**src/rtl/bcd_pkg.sv**
```systemverilog
// Shared types and constants for the BCD countdown counter.
// Optional feature macro: BCD_COUNTDOWN_AUTORELOAD_EN (used by bcd_countdown).
package bcd_pkg;

  // One BCD decade.
  typedef logic [3:0] bcd_digit_t;

  // Largest legal value of a BCD decade.
  localparam bcd_digit_t BCD_MAX = 4'd9;

  // Counter control states.
  typedef enum logic [1:0] {
    ST_IDLE   = 2'd0,
    ST_RUN    = 2'd1,
    ST_PAUSED = 2'd2,
    ST_DONE   = 2'd3
  } state_e;

  // Clamp an arbitrary nibble to a legal BCD digit.
  function automatic bcd_digit_t bcd_sat(input logic [3:0] raw);
    return (raw > BCD_MAX) ? BCD_MAX : raw;
  endfunction

endpackage

```
**src/rtl/bcd_digit_dec.sv**
```systemverilog
// One decade of the BCD decrement chain: subtracts borrow_in from the digit,
// wrapping 0 -> 9 and passing a borrow to the next decade when it wraps.
module bcd_digit_dec
  import bcd_pkg::*;
(
  input  bcd_digit_t digit,
  input  logic       borrow_in,
  output bcd_digit_t digit_next,
  output logic       borrow_out
);

  // Decrement this decade when a borrow arrives; otherwise pass it through.
  always_comb begin
    digit_next = digit;
    borrow_out = 1'b0;
    if (borrow_in) begin
      if (digit == 4'd0) begin
        digit_next = BCD_MAX;
        borrow_out = 1'b1;
      end else begin
        digit_next = digit - 4'd1;
      end
    end
  end

endmodule

```
**src/rtl/bcd_countdown.sv**
```systemverilog
// Multi-decade BCD countdown counter with load, start, pause and tick strobes.
// All control inputs are single-cycle strobes except pause, which is a level.
// Optional feature macro: BCD_COUNTDOWN_AUTORELOAD_EN -- when defined, the
// counter reloads the last loaded value on reaching zero and keeps running
// if that value is nonzero.
module bcd_countdown
  import bcd_pkg::*;
#(
  parameter int NUM_DIGITS = 4
) (
  input  logic                    clk,
  input  logic                    rst,
  input  logic                    load,
  input  logic [4*NUM_DIGITS-1:0] load_value,
  input  logic                    start,
  input  logic                    pause,
  input  logic                    tick,
  output logic [4*NUM_DIGITS-1:0] digits,
  output logic                    busy,
  output logic                    done,
  output state_e                  dbg_state
);

  localparam int W = 4 * NUM_DIGITS;

  state_e         state_q, state_d;
  logic [W-1:0]   digits_q, digits_d;
  logic           busy_q, busy_d;
  logic           done_q, done_d;

  logic [W-1:0]   load_sat;
  logic [W-1:0]   dec_digits;
  logic [NUM_DIGITS:0] borrow;
  logic           reaches_zero;

`ifdef BCD_COUNTDOWN_AUTORELOAD_EN
  logic [W-1:0]   reload_q, reload_d;
`endif

  // The units decade always receives the borrow; the chain yields count-1.
  assign borrow[0] = 1'b1;

  for (genvar g = 0; g < NUM_DIGITS; g++) begin : g_dec
    bcd_digit_dec u_dec (
      .digit      (digits_q[4*g +: 4]),
      .borrow_in  (borrow[g]),
      .digit_next (dec_digits[4*g +: 4]),
      .borrow_out (borrow[g+1])
    );
  end

  // A borrow out of the top decade means the count was already zero; treat
  // it the same as reaching zero so the count can never wrap below zero.
  assign reaches_zero = (dec_digits == '0) || borrow[NUM_DIGITS];

  // Clamp every nibble of the load value to a legal BCD digit.
  always_comb begin
    load_sat = '0;
    for (int i = 0; i < NUM_DIGITS; i++) begin
      load_sat[4*i +: 4] = bcd_sat(load_value[4*i +: 4]);
    end
  end

  // Next-state logic: load wins over everything, then per-state behaviour.
  always_comb begin
    state_d  = state_q;
    digits_d = digits_q;
    done_d   = 1'b0;
`ifdef BCD_COUNTDOWN_AUTORELOAD_EN
    reload_d = reload_q;
`endif
    if (load) begin
      state_d  = ST_IDLE;
      digits_d = load_sat;
`ifdef BCD_COUNTDOWN_AUTORELOAD_EN
      reload_d = load_sat;
`endif
    end else begin
      case (state_q)
        ST_IDLE: begin
          if (start) begin
            if (digits_q != '0) begin
              state_d = ST_RUN;
            end else begin
              state_d = ST_DONE;
              done_d  = 1'b1;
            end
          end
        end
        ST_RUN: begin
          if (pause) begin
            state_d = ST_PAUSED;
          end else if (tick) begin
            if (reaches_zero) begin
              done_d = 1'b1;
`ifdef BCD_COUNTDOWN_AUTORELOAD_EN
              digits_d = reload_q;
              state_d  = (reload_q != '0) ? ST_RUN : ST_IDLE;
`else
              digits_d = '0;
              state_d  = ST_DONE;
`endif
            end else begin
              digits_d = dec_digits;
            end
          end
        end
        ST_PAUSED: begin
          if (!pause) begin
            state_d = ST_RUN;
          end
        end
        ST_DONE: begin
          state_d = ST_IDLE;
        end
        default: begin
          state_d = ST_IDLE;
        end
      endcase
    end
    busy_d = (state_d == ST_RUN) || (state_d == ST_PAUSED);
  end

  // Control and output registers with synchronous reset.
  always_ff @(posedge clk) begin
    if (rst) begin
      state_q  <= ST_IDLE;
      digits_q <= '0;
      busy_q   <= 1'b0;
      done_q   <= 1'b0;
`ifdef BCD_COUNTDOWN_AUTORELOAD_EN
      reload_q <= '0;
`endif
    end else begin
      state_q  <= state_d;
      digits_q <= digits_d;
      busy_q   <= busy_d;
      done_q   <= done_d;
`ifdef BCD_COUNTDOWN_AUTORELOAD_EN
      reload_q <= reload_d;
`endif
    end
  end

  assign digits    = digits_q;
  assign busy      = busy_q;
  assign done      = done_q;
  assign dbg_state = state_q;

endmodule

```
**config.mk**
```make
export PLATFORM = asap7
export DESIGN_NAME = bcd_countdown
export DESIGN_NICKNAME = d
export VERILOG_FILES = /design/src/rtl/bcd_pkg.sv /design/src/rtl/bcd_digit_dec.sv /design/src/rtl/bcd_countdown.sv
export SDC_FILE = /design/constraint.sdc
export NUM_CORES = 1
export LEC_CHECK = 0
export ABC_AREA = 1
export BUFFER_PORTS_ARGS = -buffer_cell BUFx2_ASAP7_75t_R
export CORE_MARGIN = 1
export CORE_UTILIZATION = 30
export CORNER = BC
export CTS_BUF_LIST = BUFx16f_ASAP7_75t_R
export CTS_CLUSTER_DIAMETER = 30
export DETAILED_ROUTE_END_ITERATION = 7
export PLACE_DENSITY = 0.48
export REMOVE_ABC_BUFFERS = 1
export SETUP_SLACK_MARGIN = 50.0
export SKIP_LAST_GASP = 1
export SLEW_MARGIN = 15
export SYNTH_ARGS = -nofsm -noshare
export SYNTH_HDL_FRONTEND = slang
export SYNTH_SLANG_ARGS = --single-unit
export TNS_END_PERCENT = 1
```
**constraint.sdc**
```tcl
# times in ps, capacitances in fF
create_clock -name clk -period 490 [get_ports clk]
set_clock_uncertainty 15 [all_clocks]
set_input_delay 73.5 -clock clk [delete_from_list [all_inputs] [get_ports clk]]
set_output_delay 73.5 -clock clk [all_outputs]
set_load 2 [all_outputs]
```
== Yosys cells after proc, flatten, opt, wreduce, memory -nomap -nowiden ==
Index checks and enable logic that the tools add are counted.
W data, S select, Z words.

* $add $sub $neg: 4
* Order comparisons: 4
* Equal/unequal tests: 6
* Mux-type cells: 37
* Reduce and logical (&&, ||, !) cells: 13

{| class="wikitable"
|+ Operators with widths
! kind !! number
|-
| $mux W16 || 5
|-
| $mux W4 || 11
|-
| $gt A4 B4 Y1 const B || 4
|-
| $logic_not A16 Y1 || 1
|-
| $logic_not A4 Y1 || 4
|-
| $reduce_bool A16 Y1 || 1
|-
| $sub A4 B1 Y4 const B || 4
|-
| $mux W2 || 7
|-
| $mux W1 || 12
|-
| $pmux W2 S4 || 1
|-
| $eq A2 B2 Y1 const B || 3
|-
| $eq A2 B1 Y1 const B || 2
|-
| $reduce_bool A2 Y1 || 2
|-
| $reduce_and A3 Y1 || 1
|-
| $logic_not A2 Y1 || 1
|-
| $logic_or A1 B1 Y1 || 2
|-
| $ne A2 B2 Y1 const B || 1
|-
| $pmux W1 S2 || 1
|-
| $reduce_or A2 Y1 || 1
|}

* Register bits: 20
* Input port bits: 22
* Output and inout bits: 20
* Logic and storage cells: 68

== Depth between registers and ports, before layout ==
Gate-level depths: netlist (run 1).

* Word-level depth: 14
* Gate-level depth with buffers: 14
* Gate-level depth less buffers: 13

== Cells and area by module ==
From an unflattened synthesis (run 1), not the netlist that was laid out.

* Cells, all modules: 246
* Area total of the unflattened synthesis: 28.650 um^2

{| class="wikitable"
|+ By module, submodules not included
! module !! times used !! cells each !! area an instance (um^2) !! sequential area each (um^2)
|-
| bcd_countdown || 1 || 170 || 19.435 || 5.832
|-
| bcd_digit_dec || 4 || 19 || 2.304 || 0.000
|}

== Worst setup path after synthesis (run 1) ==
OpenSTA, ideal clock, no wires.

* Kind: reg-to-reg
* Start point: register digits_q[2] (netlist: digits[2])
* End point: register busy_q (netlist: busy)
* Library setup time: 15.4 ps
* Arrival: 211.5 ps
* Data required time: 459.6 ps
* Slack: 248.1 ps
* Stages on the path, launching flop included: 12
* Buffers on the path: 1
* Period minus slack after synthesis: 241.9 ps
* Path through: DFFHQNx1 -> NAND2x2 -> NOR2x2 -> BUFx6f -> AND3x2 -> XOR2x1 -> NAND3x1 -> OAI21x1 -> AOI21x1 -> OAI21x1 -> AND2x4 -> NOR2x2

* Cells in the longest elaborated chain, start to end: 14
* Elaborated cells on any way between the ends: 23
* Classes of those cells: 1 x add/sub; 2 x eq/ne; 15 x mux; 5 x reduce/logical

{| class="wikitable"
|+ Ends and longest elaborated chain
! item !! RTL line !! text
|-
| start: declaration || bcd_countdown.sv:27 || <nowiki>logic [W-1:0] digits_q, digits_d;</nowiki>
|-
| start signal: assignment || bcd_countdown.sv:136 || <nowiki>digits_q <= digits_d;</nowiki>
|-
| $logic_not A4 Y1 || bcd_digit_dec.sv:17 || <nowiki>if (digit == 4'd0) begin</nowiki>
|-
| $mux W1 || bcd_digit_dec.sv:17 ||
|-
| $mux W1 (2 in a row) || bcd_digit_dec.sv:16 || <nowiki>if (borrow_in) begin</nowiki>
|-
| $mux W4 || bcd_digit_dec.sv:16 ||
|-
| $logic_not A16 Y1 || bcd_countdown.sv:54 || <nowiki>assign reaches_zero = (dec_digits == '0) || borrow[NUM_DIGITS];</nowiki>
|-
| $logic_or A1 B1 Y1 || bcd_countdown.sv:54 ||
|-
| $mux W2 || bcd_countdown.sv:94 || <nowiki>if (reaches_zero) begin</nowiki>
|-
| $mux W2 || bcd_countdown.sv:93 || <nowiki>end else if (tick) begin</nowiki>
|-
| $mux W2 || bcd_countdown.sv:91 || <nowiki>if (pause) begin</nowiki>
|-
| $pmux W2 S4 * || bcd_countdown.sv:79 || <nowiki>case (state_q)</nowiki>
|-
| $mux W2 * || bcd_countdown.sv:72 || <nowiki>if (load) begin</nowiki>
|-
| $eq A2 B1 Y1 / $eq A2 B2 Y1 (equally long branches) || bcd_countdown.sv:121 || <nowiki>busy_d = (state_d == ST_RUN) || (state_d == ST_PAUSED);</nowiki>
|-
| $logic_or A1 B1 Y1 * || bcd_countdown.sv:121 ||
|-
| end signal: assignment || bcd_countdown.sv:137 || <nowiki>busy_q <= busy_d;</nowiki>
|-
| end: declaration || bcd_countdown.sv:28 || <nowiki>logic busy_q, busy_d;</nowiki>
|}

Mark *: on every way between the ends. The rest lies on a longest branch, timed or not.
A chain may end at the register's enable or synchronous reset.

== Final worst setup path (run 1) ==
* Start point: input port load
* End point: register digits_q[12] (netlist: digits[12])

* Cells in the longest elaborated chain, start to end: 2
* Elaborated cells on any way between the ends: 5
* Classes of those cells: 1 x eq/ne; 1 x mux; 3 x reduce/logical

{| class="wikitable"
|+ Ends and longest elaborated chain
! item !! RTL line !! text
|-
| start: declaration || bcd_countdown.sv:13 || <nowiki>input logic load,</nowiki>
|-
| $ne A2 B2 Y1 (no line) / $reduce_bool A2 Y1 (equally long branches) || -- ||
|-
| $reduce_and A3 Y1 (no line) || -- ||
|}

Parallel ways exist; a longest one is shown, timed or not.

==> results_tabular.tex, run 1 <==
\begin{tabular}{lr}
\hline
Metric & Value \\
\hline
\multicolumn{2}{l}{\textbf{Global route}} \\
\quad Global-route wire length before repair & 931 µm \\
\quad Combined global-route utilization of all metal layers & 5.47\% \\
\quad Largest net degree at the start of global routing & 21 \\
\quad Total gr overflow & 0 \\
\quad Number of global-route vias before repair & 1986 \\
\multicolumn{2}{l}{\textbf{Worst setup path}} \\
\quad Slack of the worst reg-to-reg path & 199 ps \\
\quad Worst path top cell family by delay & buffers and inverters \\
\quad Critical Path Max Stage Delay & 54 ps \\
\quad Required time of the critical path & 494 ps \\
\quad Cells on worst reg2reg path & 13 \\
\quad Cell with the most instances on the worst path & INVx1 \\
\quad Worst r2r dst & busy \\
\quad Data arrival time of the critical path & 309 ps \\
\quad Startpoint type of the worst setup path & input pin \\
\quad Depth of the critical timing path with buffers and inverters included & 6 \\
\quad Buffers \& Inverters on Critical Path & 3 \\
\quad Category of the most critical setup path & input pin to flop \\
\quad Crit. End Element & flop \\
\quad FF-to-FF Start & digits[0] \\
\quad Slowest stage cell, crit path & INVx1 \\
\quad Cell-by-cell listing of the critical path & BUFx2, INVx1, AND2x2, INVx1, OA211x2, AOI21x1 \\
\quad Worst-path maximum fanout & 20 \\
\multicolumn{2}{l}{\textbf{Synthesis}} \\
\quad Number of distinct standard cells referenced by the synthesized netlist & 35 \\
\quad Post-synthesis instance area & 26.9 µm² \\
\quad Synth Register Bits & 20 \\
\quad Cells after Synth & 236 \\
\quad Per-instance average area after synthesis & 0.114 µm² \\
\quad Part of the Yosys area used for sequential elements & 21.7\% \\
\quad Library cell occupying the most area in the post-synthesis netlist & DFFHQNx1 \\
\quad Biggest area contributors in the synthesized netlist & DFFHQNx1, INVx1, NOR2x1 \\
\quad Warnings from Yosys & 1 \\
\quad Area share of the largest cell type after synthesis & 21.7\% \\
\multicolumn{2}{l}{\textbf{Hold path}} \\
\quad Worst hold path stage count & 1 \\
\quad Worst hold path startpoint & dbg\_state[1] \\
\quad Endpoint of the worst hold path & done \\
\quad HP Class & flop to flop \\
\multicolumn{2}{l}{\textbf{Clock network}} \\
\quad Maximum root-to-sink buffer count & 2 \\
\quad Clock tree root buffer cell & BUFx16f \\
\quad Clock tree from TritonCTS & done \\
\quad Clock-pin transition on the worst setup and hold timing paths & 8 ps \\
\quad Number of buffers inserted by hold repair at cts & 0 \\
\quad Number of CTS-inserted buffers & 3 \\
\quad H-Tree Level Count & 1 \\
\quad Post\_cts resized & 0 \\
\quad Later-pin clock latency in the skew report & 29 ps \\
\quad Number of clock sinks seen by CTS & 20 \\
\quad Post-CTS Setup Inserts & 0 \\
\multicolumn{2}{l}{\textbf{Floorplan}} \\
\quad Starting Density & 31.2\% \\
\quad Horizontal die dimension & 11.5 µm \\
\quad Floorplan row count & 34 \\
\quad Area of the die & 132 µm² \\
\quad Y dimension of the die & 11.5 µm \\
\quad Top Ports & 42 \\
\quad Core area & 86.3 µm² \\
\multicolumn{2}{l}{\textbf{Place}} \\
\quad Post-placement worst setup slack & 157 ps \\
\quad Number of buffers added on ports & 41 \\
\quad Area post-placement & 30.6 µm² \\
\quad Count of placed standard cells including taps & 333 \\
\quad Half-perimeter wire length after detailed placement & 472 µm \\
\quad RD Place Congestion & 0.562 \\
\multicolumn{2}{l}{\textbf{Power}} \\
\quad Max IR drop VDD & 2.24 mV \\
\quad Leakage component of the power & 0.0190 µW \\
\quad Areal power density over the cells & 7780 nW/µm² \\
\multicolumn{2}{l}{\textbf{Timing}} \\
\quad Setup slack of the critical path after layout & 185 ps \\
\quad Number of hold violations in the final report & 0 \\
\quad Final setup violation count & 0 \\
\quad Unrepaired setup endpoints after global routing & no \\
\quad Min cycle time layout & 305 ps \\
\quad Sum of negative setup slack & 0 ps \\
\quad Max-slew violation count & 0 \\
\quad Ratio of final minimum period to clock period & 62.2\% \\
\quad Tightest hold margin & 33.3 ps \\
\quad Peak Freq & 3280 MHz \\
\quad Slew margin rel. & 74.9\% \\
\quad Actual slew at the worst max-slew pin & 80.3 ps \\
\multicolumn{2}{l}{\textbf{Layout}} \\
\quad Final design area excluding fillers & 31.7 µm² \\
\quad Number of cells in the finished layout apart from fillers & 337 \\
\quad Final net count & 292 \\
\quad Diodes inserted & 0 \\
\quad Ratio of cells with drive above 1 in the final layout & 37.5\% \\
\quad Layout Area Growth over Synthesis & 17.6\% \\
\multicolumn{2}{l}{\textbf{Routing}} \\
\quad Starting DRT DRC Count & 18 \\
\quad Number of detailed-route iterations in the first pass & 2 \\
\quad DRC & 0 \\
\quad Post-route ant nets & 0 \\
\quad Routed length per placed instance & 1.79 µm \\
\quad Routed Wire Length & 604 µm \\
\quad Total vias in the final route & 2087 \\
\quad Post-DR vias/cell & 6.19 \\
\multicolumn{2}{l}{\textbf{Run status}} \\
\quad Status & complete, no violations \\
\multicolumn{2}{l}{\textbf{Flow run}} \\
\quad Max-cap check violation count & 0 \\
\hline
\end{tabular}
[registers in the layout (all words and copies together) (netlist names)]
name	flops
digits	16
dbg_state	2
busy	1
done	1
[stage by stage]
step | utilization [%] | power (µW)
floorplan | - | 146
global placement | 35.5 | 165
detailed placement | 35.5 | 164
CTS | 36.7 | 248
global route | 36.7 | 253
finish | 36.7 | 246
[cell type report]
type                    instances  area, µm²
clock buffers                   3      0.962
inverters                      44       1.97
fillers                       457       54.6
flip-flops and latches         20       5.83
well taps                      68       1.98
repair buffers                 41       2.99
multi-input cells             160       17.9
clock inverters                 1     0.0583
[metal layers]
| layer | track usage [%] | wire (µm) | vias up |
|---|---|---|---|
| M6 | 0 | 0 | 0 |
| M5 | 1.80 | 22 | 0 |
| M1 | - | - | 836 |
| M4 | 1.65 | 39 | 24 |
| M3 | 10.1 | 274 | 110 |
| M7 | 0 | 0 | - |
| M2 | 13.2 | 268 | 1117 |
[worst max-delay path by stage]
stage	start	to	slack, ps
6_report	load	digits[12]	185
5_1_grt	load	digits[12]	178
4_1_cts	load	digits[12]	191
3_5_place_dp	load	digits[8]	157
3_3_place_gp	load	digits[8]	157
2_1_floorplan	digits[0]	busy	216
[placed cells by master (no fill, tap or decap)]
cell	n
OAI21x1	9
NAND2x2	7
AO221x1	1
OAI22x1	2
XOR2x2	6
OA21x2	15
OR3x4	1
NOR3x1	2
AND2x4	1
AOI221x1	2
AND4x1	3
DFFHQNx1	20
AO32x1	2
AOI22x1	3
OR2x2	2
NAND3x1	6
AOI21x1	14
AO21x1	12
NOR2x2	4
AND3x1	4
XNOR2x2	1
OA211x2	5
OR4x1	7
BUFx16f	3
BUFx2	41
XOR2x1	2
INVx3	1
INVx1	42
AND3x2	1
OR5x1	1
NOR2x1	19
INVx2	2
NAND2x1	17
AND2x2	11
[power breakdown]
part	switching (µW)	total, µW	internal (µW)	leakage, µW
combinational	48.7	87.6	38.9	0.0148
clock	27.0	83.6	56.6	0.00101
sequential	8.11	75.2	67.1	0.00323
total	83.8	246	163	0.0190
[synth_stat cells]
cell type,number
OR4x1,7
OR5x1,1
BUFx3,1
XOR2x2,6
OA21x2,15
AND4x1,3
AOI22x1,3
INVx2,1
AO32x1,2
AND2x2,11
OA211x2,5
BUFx6f,5
NOR3x1,2
NAND2x1,17
XOR2x1,2
INVx1,42
NOR2x2,4
AOI221x1,2
DFFHQNx1,20
OR2x2,2
OAI22x1,2
NOR2x1,19
AOI21x1,14
NAND3x1,6
BUFx2,6
AO221x1,1
AO21x1,12
AND3x2,1
INVx3,1
NAND2x2,7
OR3x4,1
OAI21x1,9
XNOR2x2,1
AND2x4,1
AND3x1,4
[cells by family after synthesis]
logic type / count (synthesis) / synth area share [%]
AO/OA/AOI/OAI: 65 / 27.3
XOR/XNOR: 9 / 5.47
buffers and inverters: 56 / 12.0
flip-flops: 20 / 21.7
AND/OR/NAND/NOR: 86 / 33.6
[worst reg2reg max path, stage delays in order, from the launching register on]
cell,delay (ps)
DFFHQNx1,54
NAND2x2,23
NOR2x2,30
NAND2x2,32
NOR2x2,21
INVx3,9
NOR2x1,8
NOR2x1,12
NAND3x1,9
OAI21x1,20
AOI21x1,11
OAI21x1,16
OAI21x1,13
NOR2x2,8
Power figures use the tool's default switching activity.
==> run 2, diff against run 1 <==
--- a/config.mk
+++ b/config.mk
@@ -5,7 +5,7 @@
 export SDC_FILE = /design/constraint.sdc
 export NUM_CORES = 1
 export LEC_CHECK = 0
-export ABC_AREA = 1
+export ABC_AREA = 0
 export BUFFER_PORTS_ARGS = -buffer_cell BUFx2_ASAP7_75t_R
 export CORE_MARGIN = 1
 export CORE_UTILIZATION = 30
@@ -13,7 +13,7 @@
 export CTS_BUF_LIST = BUFx16f_ASAP7_75t_R
 export CTS_CLUSTER_DIAMETER = 30
 export DETAILED_ROUTE_END_ITERATION = 7
-export PLACE_DENSITY = 0.48
+export PLACE_DENSITY = 0.5
 export REMOVE_ABC_BUFFERS = 1
 export SETUP_SLACK_MARGIN = 50.0
 export SKIP_LAST_GASP = 1
==> constraint.sdc (replaced) <==
# times in ps, capacitances in fF
create_clock -name clk -period 250 [get_ports clk]
set_clock_uncertainty 15 [all_clocks]
set_input_delay 37.5 -clock clk [delete_from_list [all_inputs] [get_ports clk]]
set_output_delay 37.5 -clock clk [all_outputs]
set_load 2 [all_outputs]
==> run 2 against run 1 <==
  * Worst hold slack worse by 19 ps
  * Non-clock buffer count grew 20
  * Core utilization up 2.1 points
  * Flip-flop and latch count did not move
  * Critical path depth is 1 higher
  * Count of clock-buffer cells in the layout did not move
  * Area after synthesis shrank 8.3%
  * Clock power rose by 90%
  * Final area down 1.4%
  * Sequential power rose by 84%
  * Combinational power is 58% higher
  * Global-route usage is 1.1 points higher
  * Highest routed layer unchanged
  * Critical endpoint is now digits[3]
==> results_tabular.tex, run 2 <==
\begin{tabular}{lr}
\hline
Metric & Value \\
\hline
\multicolumn{2}{l}{\textbf{Hold path}} \\
\quad HP Class & input pin to flop \\
\quad Endpoint of the worst hold path & digits[11] \\
\quad Worst hold path startpoint & rst \\
\quad Worst hold path stage count & 2 \\
\multicolumn{2}{l}{\textbf{Floorplan}} \\
\quad Area of the die & 123 µm² \\
\quad Floorplan row count & 33 \\
\quad Horizontal die dimension & 11.1 µm \\
\quad Core area & 80.4 µm² \\
\quad Starting Density & 30.7\% \\
\quad Y dimension of the die & 11.1 µm \\
\quad Top Ports & 42 \\
\multicolumn{2}{l}{\textbf{Power}} \\
\quad Logic pwr share & 31.7\% \\
\quad Clock network fraction of total power & 36.6\% \\
\quad Part of the power in registers & 31.7\% \\
\quad Overall power consumption & 434 µW \\
\quad Leakage component of the power & 0.0205 µW \\
\quad Areal power density over the cells & 13900 nW/µm² \\
\quad Net Sw Power & 123 µW \\
\quad Internal power & 311 µW \\
\quad Switching part of the total power & 28.4\% \\
\quad Max IR drop VDD & 3.70 mV \\
\multicolumn{2}{l}{\textbf{Worst setup path}} \\
\quad Crit. End Element & flop \\
\quad FF-to-FF Start & digits[3] \\
\quad Cells on worst reg2reg path & 7 \\
\quad Worst r2r dst & digits[3] \\
\quad Slack of the worst reg-to-reg path & 19 ps \\
\quad Category of the most critical setup path & flop to flop \\
\quad Data arrival time of the critical path & 240 ps \\
\quad Required time of the critical path & 259 ps \\
\quad Worst-path maximum fanout & 3 \\
\quad Startpoint type of the worst setup path & flop \\
\multicolumn{2}{l}{\textbf{Timing}} \\
\quad Max-slew violation count & 0 \\
\quad Peak Freq & 4330 MHz \\
\quad Sum of negative setup slack & 0 ps \\
\quad Min cycle time layout & 231 ps \\
\quad Ratio of final minimum period to clock period & 92.5\% \\
\quad Actual slew at the worst max-slew pin & 66.2 ps \\
\quad Final setup violation count & 0 \\
\quad Unrepaired setup endpoints after global routing & yes \\
\quad Slew margin rel. & 79.3\% \\
\quad Number of hold violations in the final report & 0 \\
\multicolumn{2}{l}{\textbf{Synthesis}} \\
\quad Part of the Yosys area used for sequential elements & 23.6\% \\
\quad Largest family of logic cells by synthesized area & simple AND/OR/NAND/NOR gates \\
\quad Top flip-flop cell by instance count after synthesis & DFFHQNx1 \\
\quad Leading post-synthesis cells by instance count & INVx1, DFFHQNx1, AND3x1, OA21x2, OR3x1 \\
\quad Post-synthesis adder-cell area fraction & 0\% \\
\quad Per-instance average area after synthesis & 0.114 µm² \\
\quad Library cell occupying the most area in the post-synthesis netlist & DFFHQNx1 \\
\quad Parity-gate share of the synthesized area counting xor and xnor cells & 5.20\% \\
\quad Synth Register Bits & 20 \\
\quad Post-synthesis instance area & 24.7 µm² \\
\quad Area share of the largest cell type after synthesis & 23.6\% \\
\quad Share of synthesized flip-flops with an asynchronous set or reset & 0\% \\
\quad Simple-gate area share of the yosys netlist & 37.6\% \\
\quad Number of distinct standard cells referenced by the synthesized netlist & 38 \\
\quad Cells after Synth & 216 \\
\quad Biggest area contributors in the synthesized netlist & DFFHQNx1, AND3x1, INVx1 \\
\quad Dominant cell by count in the synthesized netlist & INVx1 \\
\quad Area fraction in compound gates after synthesis & 22.9\% \\
\quad Warnings from Yosys & 1 \\
\multicolumn{2}{l}{\textbf{Global route}} \\
\quad Number of global-route vias before repair & 2142 \\
\quad Combined global-route utilization of all metal layers & 6.54\% \\
\quad Largest net degree at the start of global routing & 17 \\
\quad Total gr overflow & 0 \\
\quad Global-route wire length before repair & 1030 µm \\
\multicolumn{2}{l}{\textbf{Clock network}} \\
\quad Clock tree root buffer cell & BUFx16f \\
\quad Number of CTS-inserted buffers & 3 \\
\quad Clock-pin transition on the worst setup and hold timing paths & 8 ps \\
\quad H-Tree Level Count & 1 \\
\quad Later-pin clock latency in the skew report & 29 ps \\
\quad Number of clock sinks seen by CTS & 20 \\
\quad Clock tree from TritonCTS & done \\
\quad Number of buffers inserted by hold repair at cts & 0 \\
\quad Maximum root-to-sink buffer count & 2 \\
\multicolumn{2}{l}{\textbf{Routing}} \\
\quad Number of detailed-route iterations in the first pass & 2 \\
\quad Starting DRT DRC Count & 44 \\
\quad Post-DR vias/cell & 6.51 \\
\quad Routed length per placed instance & 1.94 µm \\
\quad Total vias in the final route & 2160 \\
\quad Routed Wire Length & 644 µm \\
\quad Post-route ant nets & 0 \\
\quad DRC & 0 \\
\multicolumn{2}{l}{\textbf{Layout}} \\
\quad Layout Area Growth over Synthesis & 26.5\% \\
\quad Most used cells in the layout excluding fill and tap cells & BUFx2, INVx1, DFFHQNx1, BUFx3, AND3x1 \\
\quad Diodes inserted & 0 \\
\quad Number of flip-flops in the largest register & 16 \\
\quad Core occupancy in the finished layout & 38.8\% \\
\quad Final net count & 290 \\
\quad Most frequent standard cell in the layout excluding fill and tap cells & BUFx2 \\
\quad Ratio of cells with drive above 1 in the final layout & 47.0\% \\
\multicolumn{2}{l}{\textbf{Place}} \\
\quad Number of buffers added on ports & 41 \\
\quad Half-perimeter wire length after detailed placement & 500 µm \\
\quad RD Place Congestion & 0.511 \\
\multicolumn{2}{l}{\textbf{Run status}} \\
\quad Status & complete, no violations \\
\multicolumn{2}{l}{\textbf{Flow run}} \\
\quad Max-cap check violation count & 0 \\
\hline
\end{tabular}
## run 2: through the flow
| step | hold WS, ps | cell area, µm² | setup slack (ps) | cells |
|---|---|---|---|---|
| after global routing | 15.1 | 31.2 | 16.1 | 332 |
| after detailed placement | 35.0 | 29.9 | 15.3 | 326 |
| after CTS | 14.5 | 31.2 | 17.7 | 332 |
| after floorplan | 18.3 | 23.4 | 3.22 | 201 |
| after global placement | 34.8 | 29.9 | 16.5 | 326 |
| final | 14.5 | 31.2 | 18.9 | 332 |
## run 2: critical path: stages, from the launching register on
cell      delay, ps
DFFHQNx1         43
BUFx3            18
AND4x2           25
AND5x1           30
AND5x1           31
AND5x1           35
OR4x2            17
AOI221x1         11
## run 2: how the worst max path moves through the flow
stage / endpoint / from / slack, ps
after floorplan: busy / digits[2] / 3
after global placement: digits[3] / digits[2] / 16
after detailed placement: digits[3] / digits[2] / 15
after CTS: digits[11] / digits[0] / 18
after global routing: digits[11] / digits[3] / 16
final: digits[3] / digits[3] / 19
## run 2: cell type report
| class | instances | area [µm²] |
|---|---|---|
| fillers | 457 | 49.1 |
| repair buffers | 61 | 4.74 |
| clock buffers | 3 | 0.962 |
| flip-flops and latches | 20 | 5.83 |
| well taps | 66 | 1.92 |
| inverters | 32 | 1.40 |
| multi-input cells | 150 | 16.4 |
## run 2: logic make-up (layout without fill, tap and decap cells)
kind of cell,Yosys count,after routing
buf+inv,47,96
compound gates,48,48
flops,20,20
xor+xnor,8,8
simple gates,93,94
## run 2: metal layers
metal | track usage, % | wire length (µm) | vias up
M1 | - | - | 869
M2 | 15.6 | 287 | 1165
M3 | 12.9 | 298 | 106
M4 | 1.71 | 40 | 20
M5 | 1.50 | 17 | 0
M6 | 0 | 0 | 0
M7 | 0 | 0 | -
## run 2: repair_timing
action	in CTS	in global routing
setup buffers	2	0
cloned	1	0
resized for setup	1	1
pin swaps	2	1
setup endpoints to repair	15	16
## run 2: power by group through the flow
stage | registers [µW] | logic [µW] | clock network [µW]
floorplan | 145 | 90.4 | 0
global placement | 140 | 136 | 0
detailed placement | 140 | 135 | 0
CTS | 138 | 138 | 159
global route | 138 | 144 | 163
finish | 138 | 138 | 159
==> run 3, diff against run 2 <==
--- a/config.mk
+++ b/config.mk
@@ -8,12 +8,12 @@
 export ABC_AREA = 0
 export BUFFER_PORTS_ARGS = -buffer_cell BUFx2_ASAP7_75t_R
 export CORE_MARGIN = 1
-export CORE_UTILIZATION = 30
+export CORE_UTILIZATION = 35
 export CORNER = BC
 export CTS_BUF_LIST = BUFx16f_ASAP7_75t_R
 export CTS_CLUSTER_DIAMETER = 30
 export DETAILED_ROUTE_END_ITERATION = 7
-export PLACE_DENSITY = 0.5
+export PLACE_DENSITY = 0.57
 export REMOVE_ABC_BUFFERS = 1
 export SETUP_SLACK_MARGIN = 50.0
 export SKIP_LAST_GASP = 1
==> run 3 against run 2 <==
  * Die area is 12% lower
  * First-iteration DRC count is 48% lower
  * Sequential share of layout area is 0.26 points higher
  * Critical path type unchanged
  * Critical endpoint is now digits[11]
  * Largest cell class unchanged
  * Highest routed layer unchanged
==> results_tabular.tex, run 3 (synthesis results as in run 2) <==
\begin{tabular}{lr}
\hline
Metric & Value \\
\hline
\multicolumn{2}{l}{\textbf{Run status}} \\
\quad Status & complete, no violations \\
\multicolumn{2}{l}{\textbf{Floorplan}} \\
\quad Floorplan row count & 30 \\
\quad Starting Density & 36.4\% \\
\quad Horizontal die dimension & 10.4 µm \\
\quad Core area & 67.8 µm² \\
\quad Y dimension of the die & 10.4 µm \\
\quad Area of the die & 108 µm² \\
\quad Top Ports & 42 \\
\multicolumn{2}{l}{\textbf{Global route}} \\
\quad Global-route wire length before repair & 954 µm \\
\quad Number of global-route vias before repair & 2012 \\
\quad Total gr overflow & 0 \\
\quad Largest net degree at the start of global routing & 20 \\
\quad Combined global-route utilization of all metal layers & 6.80\% \\
\multicolumn{2}{l}{\textbf{Timing}} \\
\quad Slew margin rel. & 80.3\% \\
\quad Sum of negative setup slack & 0 ps \\
\quad Setup slack of the critical path after layout & 20.3 ps \\
\quad Final setup violation count & 0 \\
\quad Actual slew at the worst max-slew pin & 63.0 ps \\
\quad Min cycle time layout & 230 ps \\
\quad Peak Freq & 4350 MHz \\
\quad Number of hold violations in the final report & 0 \\
\quad Ratio of final minimum period to clock period & 91.9\% \\
\quad Unrepaired setup endpoints after global routing & yes \\
\quad Max-slew violation count & 0 \\
\multicolumn{2}{l}{\textbf{Layout}} \\
\quad Diodes inserted & 0 \\
\quad Number of flip-flops in the largest register & 16 \\
\quad Number of fillers in the final layout & 391 \\
\quad Layout Area Growth over Synthesis & 24.7\% \\
\quad Final net count & 287 \\
\quad Most frequent standard cell in the layout excluding fill and tap cells & BUFx2 \\
\quad Ratio of cells with drive above 1 in the final layout & 46.4\% \\
\quad Most used cells in the layout excluding fill and tap cells & BUFx2, INVx1, DFFHQNx1 \\
\multicolumn{2}{l}{\textbf{Worst setup path}} \\
\quad Critical Path Max Stage Delay & 40 ps \\
\quad Category of the most critical setup path & flop to flop \\
\quad Data arrival time of the critical path & 231 ps \\
\quad Cell-by-cell listing of the critical path & AND5x2, AND4x2, XNOR2x2, OR3x4, OA211x2, AOI211x1 \\
\quad Slowest stage cell, crit path & DFFHQNx1 \\
\quad Worst-path maximum fanout & 7 \\
\quad Required time of the critical path & 252 ps \\
\quad Crit. End Element & flop \\
\quad Startpoint type of the worst setup path & flop \\
\quad Buffers \& Inverters on Critical Path & 0 \\
\quad Cells on worst reg2reg path & 6 \\
\quad Depth of the critical timing path with buffers and inverters included & 6 \\
\quad Worst path top cell family by delay & simple AND/OR/NAND/NOR gates \\
\multicolumn{2}{l}{\textbf{Routing}} \\
\quad M4 Routed Length & 45 µm \\
\quad Routed length per placed instance & 1.82 µm \\
\quad Post-route ant nets & 0 \\
\quad Total vias in the final route & 2136 \\
\quad Number of detailed-route iterations in the first pass & 2 \\
\quad Routed Wire Length & 588 µm \\
\quad Post-DR vias/cell & 6.61 \\
\quad Routed length on M2 & 245 µm \\
\quad Uppermost layer routed & M5 \\
\quad DRC & 0 \\
\quad Total M3 wirelength after detailed routing & 282 µm \\
\quad Starting DRT DRC Count & 23 \\
\multicolumn{2}{l}{\textbf{Clock network}} \\
\quad Clock tree from TritonCTS & done \\
\quad H-Tree Level Count & 1 \\
\quad Clock-pin transition on the worst setup and hold timing paths & 9 ps \\
\quad Number of clock sinks seen by CTS & 20 \\
\quad Maximum root-to-sink buffer count & 2 \\
\quad Number of buffers inserted by hold repair at cts & 0 \\
\quad Number of CTS-inserted buffers & 3 \\
\quad Clock tree root buffer cell & BUFx16f \\
\quad Later-pin clock latency in the skew report & 29 ps \\
\multicolumn{2}{l}{\textbf{Power}} \\
\quad Max IR drop VDD & 4.20 mV \\
\quad Areal power density over the cells & 14000 nW/µm² \\
\quad Leakage component of the power & 0.0202 µW \\
\multicolumn{2}{l}{\textbf{Place}} \\
\quad Half-perimeter wire length after detailed placement & 462 µm \\
\quad Number of buffers added on ports & 41 \\
\quad RD Place Congestion & 0.543 \\
\quad Post-placement worst setup slack & 16.0 ps \\
\multicolumn{2}{l}{\textbf{Hold path}} \\
\quad Worst hold path stage count & 2 \\
\quad HP Class & input pin to flop \\
\multicolumn{2}{l}{\textbf{Flow run}} \\
\quad Max-cap check violation count & 0 \\
\hline
\end{tabular}
==> run 3: cell types whose count changed in the layout (fill, tap and decap cells not counted), sizes merged <==
cell	before	now
BUF	64	62
AND5	7	6
==> run 3: final cells by class <==
class                      count  area, µm²  share of cell area (%)
multi-input combinational    149       16.2                    52.7
sequential                    20       5.83                    18.9
timing repair buffer          59       4.62                    15.0
tap                           60       1.75                    5.68
inverter                      32       1.40                    4.55
clock buffer                   3      0.962                    3.12
==> run 3: worst paths after layout <==
check	from	slack [ps]	to
hold reg to reg	digits[8]	35	digits[8]
hold / removal	rst	15	digits[3]
setup reg to reg	digits[3]	20	digits[11]
setup / recovery	digits[3]	20	digits[11]
==> run 3: where the power goes <==
part | total [µW] | internal, µW | switching [µW]
clock network | 157 | 110 | 47.9
registers | 137 | 130 | 7.16
logic | 137 | 71.2 | 65.5
total | 431 | 311 | 121
==> run 3: stage by stage <==
step           instance area [µm²]  power (µW)  utilization, %  instances  hold WS, ps
2_1_floorplan                 23.4         235               -        201         18.3
3_3_place_gp                  29.7         274            43.8        319         35.3
3_5_place_dp                  29.7         274            43.8        319         35.5
4_1_cts                       30.8         432            45.4        323         15.1
5_1_grt                       30.8         442            45.4        323         15.2
6_report                      30.8         431            45.4        323         15.2
==> run 3: worst reg2reg max path, delay by kind of cell (launching register included) <==
kind             cells  stage delay, ps
AO/OA/AOI/OAI        2              37
XOR/XNOR             1              26
AND/OR/NAND/NOR      3             100
flip-flops           1              40
==> run 3: metal layers <==
layer | vias up | track usage [%]
M4 | 19 | 2.59
M3 | 97 | 13.4
M2 | 1161 | 15.7
M5 | 0 | 1.23
M1 | 859 | -
M6 | 0 | 0
M7 | - | 0
==> run 3: timing repair <==
| item | in CTS | in global routing |
|---|---|---|
| setup endpoints to repair | 14 | 16 |
| pin swaps | 2 | 1 |
| gates resized for setup | 0 | 1 |
| setup buffers | 1 | 0 |
